<file path="src/rtl/pc_fetch_ctrl.sv">
// pc_fetch_ctrl: PC generation, credit-limited imem fetch, in-order response FIFO.
// Define FETCH_ALIGN_CHECK_EN to trap misaligned redirects into a sticky HALT.
module pc_fetch_ctrl #(
    parameter logic [31:0] RESET_PC    = 32'h0000_0000,
    parameter int unsigned INSTR_BYTES = 4,
    parameter int unsigned FIFO_DEPTH  = 4
) (
    input  logic        clk,
    input  logic        rst,
    input  logic        branch_taken,
    input  logic [31:0] branch_pc,
    output logic        imem_req_valid,
    output logic [31:0] imem_req_addr,
    input  logic        imem_req_ready,
    input  logic        imem_rsp_valid,
    input  logic [31:0] imem_rsp_data,
    output logic        if_valid,
    output logic [31:0] if_instr,
    output logic [31:0] if_pc,
    input  logic        if_ready,
    output logic        fetch_fault
);
    localparam int AW = $clog2(FIFO_DEPTH);
    localparam int CW = AW + 1;
    localparam logic [CW:0] DEPTH = (CW + 1)'(FIFO_DEPTH);

    typedef enum logic [1:0] {
        BOOT = 2'd0,
        RUN  = 2'd1
`ifdef FETCH_ALIGN_CHECK_EN
        , HALT = 2'd2
`endif
    } state_e;

    state_e         state_q, state_d;
    logic [31:0]    fetch_pc_q, fetch_pc_d;
    logic [CW-1:0]  inflight_q, inflight_d;
    logic [CW-1:0]  drop_q, drop_d;
    logic [CW-1:0]  fifo_cnt_q, fifo_cnt_d;
    logic [AW-1:0]  rd_ptr_q, rd_ptr_d;
    logic [AW-1:0]  wr_ptr_q, wr_ptr_d;
    logic [AW-1:0]  aq_rd_q, aq_rd_d;
    logic [AW-1:0]  aq_wr_q, aq_wr_d;
    logic [31:0]    aq_mem    [FIFO_DEPTH];
    logic [31:0]    pc_mem    [FIFO_DEPTH];
    logic [31:0]    instr_mem [FIFO_DEPTH];

    logic redirect, req_fire, rsp_drop, push, pop, bad_target;

    // Credits cover both in-flight requests and buffered words, so the FIFO never overflows.
    assign imem_req_valid = (state_q == RUN) &&
                            (({1'b0, inflight_q} + {1'b0, fifo_cnt_q}) < DEPTH);
    assign imem_req_addr  = fetch_pc_q;
    assign if_valid       = (fifo_cnt_q != '0);
    assign if_pc          = if_valid ? pc_mem[rd_ptr_q] : '0;
    assign if_instr       = if_valid ? instr_mem[rd_ptr_q] : '0;

    always_comb begin
        redirect   = branch_taken && (state_q == RUN);
        req_fire   = imem_req_valid && imem_req_ready;
        rsp_drop   = (drop_q != '0);
        push       = imem_rsp_valid && !rsp_drop && !redirect;
        pop        = if_valid && if_ready;
`ifdef FETCH_ALIGN_CHECK_EN
        bad_target = redirect && (branch_pc[1:0] != 2'b00);
`else
        bad_target = 1'b0;
`endif
    end

    always_comb begin
        state_d    = state_q;
        fetch_pc_d = fetch_pc_q;
        inflight_d = inflight_q + CW'(req_fire) - CW'(imem_rsp_valid);
        drop_d     = drop_q;
        fifo_cnt_d = fifo_cnt_q + CW'(push) - CW'(pop);
        rd_ptr_d   = rd_ptr_q + AW'(pop);
        wr_ptr_d   = wr_ptr_q + AW'(push);
        aq_rd_d    = aq_rd_q + AW'(imem_rsp_valid);
        aq_wr_d    = aq_wr_q + AW'(req_fire);
        if (imem_rsp_valid && rsp_drop) drop_d = drop_q - CW'(1);
        if (req_fire) fetch_pc_d = fetch_pc_q + 32'(INSTR_BYTES);
        unique case (state_q)
            BOOT:    state_d = RUN;
`ifdef FETCH_ALIGN_CHECK_EN
            RUN:     if (bad_target) state_d = HALT;
`endif
            default: state_d = state_q;
        endcase
        // Everything still in flight at redirect time belongs to the wrong path.
        if (redirect) begin
            fetch_pc_d = branch_pc;
            fifo_cnt_d = '0;
            rd_ptr_d   = '0;
            wr_ptr_d   = '0;
            drop_d     = inflight_d;
        end
    end

    always_ff @(posedge clk) begin
        if (rst) begin
            state_q    <= BOOT;
            fetch_pc_q <= RESET_PC;
            inflight_q <= '0;
            drop_q     <= '0;
            fifo_cnt_q <= '0;
            rd_ptr_q   <= '0;
            wr_ptr_q   <= '0;
            aq_rd_q    <= '0;
            aq_wr_q    <= '0;
        end else begin
            state_q    <= state_d;
            fetch_pc_q <= fetch_pc_d;
            inflight_q <= inflight_d;
            drop_q     <= drop_d;
            fifo_cnt_q <= fifo_cnt_d;
            rd_ptr_q   <= rd_ptr_d;
            wr_ptr_q   <= wr_ptr_d;
            aq_rd_q    <= aq_rd_d;
            aq_wr_q    <= aq_wr_d;
        end
    end

    always_ff @(posedge clk) begin
        if (req_fire) aq_mem[aq_wr_q] <= fetch_pc_q;
        if (push) begin
            pc_mem[wr_ptr_q]    <= aq_mem[aq_rd_q];
            instr_mem[wr_ptr_q] <= imem_rsp_data;
        end
    end

`ifdef FETCH_ALIGN_CHECK_EN
    logic fault_q;

    always_ff @(posedge clk) begin
        if (rst) fault_q <= 1'b0;
        else     fault_q <= fault_q | bad_target;
    end

    assign fetch_fault = fault_q;
`else
    assign fetch_fault = 1'b0;
`endif

`ifndef SYNTHESIS
    always_ff @(posedge clk) begin
        if (!rst) begin
            assert (!(push && fifo_cnt_q == CW'(FIFO_DEPTH)))
                else $error("pc_fetch_ctrl: push into full response fifo");
        end
    end
`endif

endmodule
</file>
<file path="config.mk">
export PLATFORM = asap7
export DESIGN_NAME = pc_fetch_ctrl
export DESIGN_NICKNAME = d
export VERILOG_FILES = /design/src/rtl/pc_fetch_ctrl.sv
export SDC_FILE = /design/constraint.sdc
export NUM_CORES = 1
export LEC_CHECK = 0
export BUFFER_PORTS_ARGS = -buffer_cell BUFx4_ASAP7_75t_R
export CORE_UTILIZATION = 40
export CORNER = TC
export CTS_CLUSTER_DIAMETER = 15
export DETAILED_ROUTE_END_ITERATION = 12
export GPL_ROUTABILITY_DRIVEN = 0
export GPL_TIMING_DRIVEN = 0
export PLACE_DENSITY_LB_ADDON = 0.05
export SLEW_MARGIN = 20
export SYNTH_ARGS = -nofsm -noshare
export SYNTH_HDL_FRONTEND = slang
export SYNTH_SLANG_ARGS = --single-unit
</file>
<file path="constraint.sdc">
# times in ps, capacitances in fF
create_clock -name clk -period 910 [get_ports clk]
set_input_delay 182 -clock clk [delete_from_list [all_inputs] [get_ports clk]]
set_output_delay 182 -clock clk [all_outputs]
set_load 1 [all_outputs]
</file>
* After elaboration in Yosys (flattened, before gate mapping)
Memories as Yosys holds them, arrays and structs flattened. A register that Yosys moved wholly into a read port is not among the register bits.
Cells that the tools add are included.
W data, S select, Z words.
** Cells by class
- Add/sub/neg operators :: 11
- Muxes and demuxes :: 13
- Magnitude comparators :: 1
- Reduce and logical (&&, ||, !) cells :: 15
** Operators with widths (number)
- $mux W32 :: 4
- $add A32 B3 Y32 const B :: 1
- $add A2 B1 Y2 :: 4
- $logic_and A1 B1 Y1 :: 7
- $add A3 B1 Y3 :: 2
- $mux W2 :: 3
- $mux W3 :: 2
- $reduce_bool A3 Y1 :: 2
- $sub A3 B1 Y3 :: 2
- $add A3 B3 Y4 :: 1
- $lt A4 B3 Y1 const B :: 1
- $mux W1 :: 4
- $reduce_bool A2 Y1 :: 2
- $sub A3 B1 Y3 const B :: 1
- $logic_not A1 Y1 :: 2
- $logic_not A2 Y1 :: 1
- $reduce_or A2 Y1 :: 1
** Word-level totals
- Output and inout bits :: 99
- Word-level logic and storage cells :: 52
- Flip-flop bits (word level) :: 50
- RAM bits :: 384
- Input port bits :: 70
- Memories :: 3
** Memory list
- aq_mem :: depth 4, bits a word 32, read ports 1, clocked after Yosys merged registers in 1, wr ports 1, line 44 : logic [31:0] aq_mem [FIFO_DEPTH];
- instr_mem :: depth 4, bits a word 32, read ports 1, clocked after Yosys merged registers in 1, wr ports 1, line 46 : logic [31:0] instr_mem [FIFO_DEPTH];
- pc_mem :: depth 4, bits a word 32, read ports 1, clocked after Yosys merged registers in 1, wr ports 1, line 45 : logic [31:0] pc_mem [FIFO_DEPTH];

* Depth between registers and ports, before layout
- Depth after elaboration :: 7
- Mapped depth :: 11
- Mapped depth without buffers :: 10

* Worst setup path before layout
OpenSTA, ideal clock, no wires.
- Kind :: input to register
- Start :: in imem_rsp_valid
- End :: reg fifo_cnt_q[2]
- Setup time :: 20.3 ps
- Data required time :: 889.7 ps
- Slack :: 424.9 ps
- Stages :: 10
- Data arrival time :: 464.8 ps
- Buffers on the path :: 2
- Path through :: BUFx2 -> AND3x1 -> OA211x2 -> BUFx2 -> XOR2x2 -> NOR2x1 -> FAx1 -> XNOR2x2 -> XNOR2x2 -> AND3x1
** On the way
- Cells in the longest elaborated chain, start to end :: 4
** Ends and longest elaborated chain
- start, declared :: line 15 : input logic imem_rsp_valid,
- $logic_and A1 B1 Y1 (2 in a row) :: line 62 : push = imem_rsp_valid && !rsp_drop && !redirect;
- $add A3 B1 Y3 :: line 76 : fifo_cnt_d = fifo_cnt_q + CW'(push) - CW'(pop);
- $sub A3 B1 Y3 :: line 76
- end signal, assigned :: line 116 : fifo_cnt_q <= fifo_cnt_d;
- end, declared :: line 39 : logic [CW-1:0] fifo_cnt_q, fifo_cnt_d;
Every way passes these cells.
A chain may end at the register's enable or synchronous reset.

==> results.txt <==
----------------------------------------------------
[Clock network]
  CTS hold repair buffers ... 0
  TritonCTS clock tree ... done
  Clock latency reported for the late side of the worst-skew pair ... 99 ps
  Post-CTS Setup Inserts ... 0
  CTS sink count ... 434
  Maximum clock insertion buffer count ... 3
  TritonCTS Buffers ... 26
  Cell at the root of the clock tree ... BUFx8
  Number of instances resized during post-cts repair ... 0
  Clock transition time at the flip-flop clock pins of the worst setup and hold paths ... 17 ps
  Number of H-tree levels ... 1

[Pwr]
  Total power divided by cell area ... 7780 nW/um^2
  Worst IR drop on VDD ... 3500 uV
  Final Total Pwr ... 2.57 mW
  Lkg Pwr ... 307 nW

[Yosys]
  Synthesized instance count ... 2,351
  Proportion of synthesized chip area in sequential cells ... 42.9%
  Most area-hungry cell type in the Yosys netlist ... DFFHQNx1
  Top cells by area in the synthesized netlist ... DFFHQNx1, OA21x2, NAND2x1, OA211x2, AO21x1
  Post-synthesis area per instance ... 0.125 um^2
  Unique cell type count in the Yosys netlist ... 33
  Count leader, synth ... DFFHQNx1
  Syn Std Cell Area ... 295 um^2
  Flip-flop and latch count after synthesis ... 434
  Most instantiated flip-flop cell in the synthesis netlist ... DFFHQNx1
  Top cell types by occurrence after synthesis ... DFFHQNx1, NAND2x1, OA21x2, INVx1, AO21x1
  Share of flip-flops with an asynchronous set or reset ... 0%
  Syn Nets ... 2,423
  Synth top area share ... 42.9%
  Synthesis warning total ... 1

[Critical path]
  Endpoint type of the worst setup path ... output port
  Crit-path max cell delay ... 53 ps
  Register-to-Register Setup Slack ... 442 ps
  Number of logic stages on the critical path including buffering ... 7
  Category of the worst setup path launch point ... flip-flop
  Destination of the critical timing path ... if_pc[10]
  Slowest cell on crit path ... BUFx2
  Worst Path Required ... 728 ps
  Crit path DAT ... 383 ps
  Critical path start-end classification ... flip-flop to output port
  Maximum fanout count along the critical path ... 10
  Number of buffers and inverters on the critical path ... 4
  Cell occurring most often along the worst timing path ... BUFx2
  Cell-by-cell listing of the critical path ... BUFx2, BUFx2, BUFx2, NAND2x1, OA211x2, OA21x2, BUFx4
  Capture instance of the worst register-to-register path ... drop_q[2]$_SDFFE_PP0P_
  Worst reg2reg path depth ... 11
  Family with the most delay on the worst path ... buffers and inverters
  Worst R2R Start ... fifo_cnt_q[1]$_SDFF_PP0_
  Source of the critical timing path ... rd_ptr_q[0]$_SDFF_PP0_

[Finish]
  Area growth, synth to finish ... 12.1%
  Fraction of layout cells with a size suffix above 1 ... 39.0%
  Final antenna diode count ... 0
  Final net count ... 2,617
  Fillers ... 3,780
  Area of the multi-input gates ... 144 um^2
  Area occupied by registers ... 127 um^2

[Routing]
  Avg WL per Cell ... 2.63 um
  Routed via count ... 20,934
  Length of the first detailed-routing pass in iterations ... 4
  Post-detailed-routing wire length ... 7420 um
  Post-detailed-route via-to-cell ratio ... 7.44
  DRC errors left ... 0
  DRC marker count from the first detailed-route iteration ... 374
  Number of nets with antenna violations after routing ... 0

[Global routing]
  Vias in the first global route ... 19,054
  Aggregate global routing overflow ... 0
  First-pass GRT wire length ... 11,100 um
  Pin count of the biggest net entering global routing ... 23
  All-Layer GR Usage ... 10.2%

[Timing]
  Final critical-path required period ... 565 ps
  Transition time of the tightest slew-check pin ... 79.7 ps
  Total count of max-transition violations in the final report ... 0
  Worst slew margin relative to its limit ... 75.1%
  Fmax achieved ... 1770 MHz
  Summed negative setup slack over all endpoints ... 0 ps
  RSZ-0062 raised after global routing ... no
  Tcrit/Tclk final ... 62.1%
  Worst setup skew after layout ... 9.99 ps
  Final Hold Vio Count ... 0
  Count of final setup violators ... 0

[Placed design]
  Sum of net half-perimeters after detailed placement ... 5540 um
  Number of buffer cells added on primary ports ... 166

[Status]
  Result of the run ... complete, no violations

[Floorplanning]
  Ports placed on the boundary ... 169
  Area enclosed by the die boundary ... 850 um^2
  Effective utilization at floorplan ... 40.3%
  Die width ... 29.2 um
  Die Y ... 29.2 um
  Row Count ... 100
  Placeable core area ... 732 um^2

[Worst hold path]
  Type of the worst min-delay path ... flip-flop to flip-flop

[Job]
  Max-capacitance violation count ... 0

----------------------------------------------------
## registers in the layout (all words and copies together) (netlist names)
register,flops
wr_ptr_q,2
fifo_cnt_q,3
inflight_q,3
instr_mem,128
rd_ptr_q,2
imem_req_addr,32
state_q,1
aq_wr_q,2
aq_rd_q,2
aq_mem,128
drop_q,3
pc_mem,128
## layout make-up
type                       instances  area share, %
buffer                           184           4.11
clock buffer                      39           3.21
clock inverter                     8          0.260
inverter                         245           3.24
multi-input combinational       1487           43.5
sequential                       434           38.3
tap                              251           2.21
tie                                1         0.0132
timing repair buffer             166           5.12
## cell usage in the layout, fill, tap and decap left out, drive strengths merged, types with 28 or more instances in the layout
| master | Yosys | final |
|---|---|---|
| NAND2 | 363 | 363 |
| OR3 | 95 | 95 |
| OA21 | 337 | 337 |
| BUF | 184 | 389 |
| NOR2 | 139 | 139 |
| AND3 | 28 | 28 |
| DFFHQN | 434 | 434 |
| AO21 | 208 | 208 |
| AND2 | 48 | 48 |
| INV | 245 | 252 |
| OA211 | 178 | 178 |
## per-stage QoR
step / area, um^2 / utilization [%] / hold slack (ps) / cells / setup slack, ps
floorplan: 295 / - / 63.3 / 2351 / 425
global placement: 319 / 43.6 / 64.5 / 2768 / 384
detailed placement: 319 / 43.6 / 64.6 / 2768 / 384
CTS: 331 / 45.2 / 62.6 / 2815 / 337
global route: 331 / 45.2 / 64.4 / 2815 / 327
finish: 331 / 45.2 / 61.8 / 2815 / 345
## tightest hold or removal path, cell delays in order, from the launching register on
cell and delay, ps:
DFFHQNx1 54, NAND2x1 10, OA21x2 16
## routing by layer
layer | share of wire [%] | routed length [um] | track usage, %
M3 | 52 | 3850 | 22.8
M4 | 5.5 | 408 | 1.56
M5 | 1.5 | 113 | 1.26
M7 | 0 | 0 | 0
M2 | 41 | 3050 | 23.5
M6 | 0 | 0 | 0
## cell families (layout without fill, tap and decap cells)
group / count (synthesis) / count (layout) / share of synthesized area, %
simple gates: 717 / 717 / 21.5
xor+xnor: 20 / 20 / 1.09
compound gates: 748 / 748 / 26.1
buf+inv: 429 / 642 / 8.25
fa+ha+maj: 2 / 2 / 0.138
other cells: 1 / 1 / 0.0148
flops: 434 / 434 / 42.9
## where the power goes
part	switching [mW]	internal [mW]
logic	0.433	0.590
registers	0.144	0.945
clock network	0.210	0.249
## worst min path at each step
stage,start,end,cells past startpoint
final,imem_req_addr[0]$_SDFFE_PP0P_,aq_mem[0][0]$_DFFE_PP_,2
after global routing,imem_req_addr[0]$_SDFFE_PP0P_,aq_mem[0][0]$_DFFE_PP_,2
after CTS,imem_req_addr[0]$_SDFFE_PP0P_,aq_mem[0][0]$_DFFE_PP_,2
after detailed placement,instr_mem[3][15]$_DFFE_PP_,instr_mem[3][15]$_DFFE_PP_,2
after global placement,instr_mem[3][9]$_DFFE_PP_,instr_mem[3][9]$_DFFE_PP_,2
after floorplan,instr_mem[3][0]$_DFFE_PP_,instr_mem[3][0]$_DFFE_PP_,2
Power figures use the tool's default switching activity.
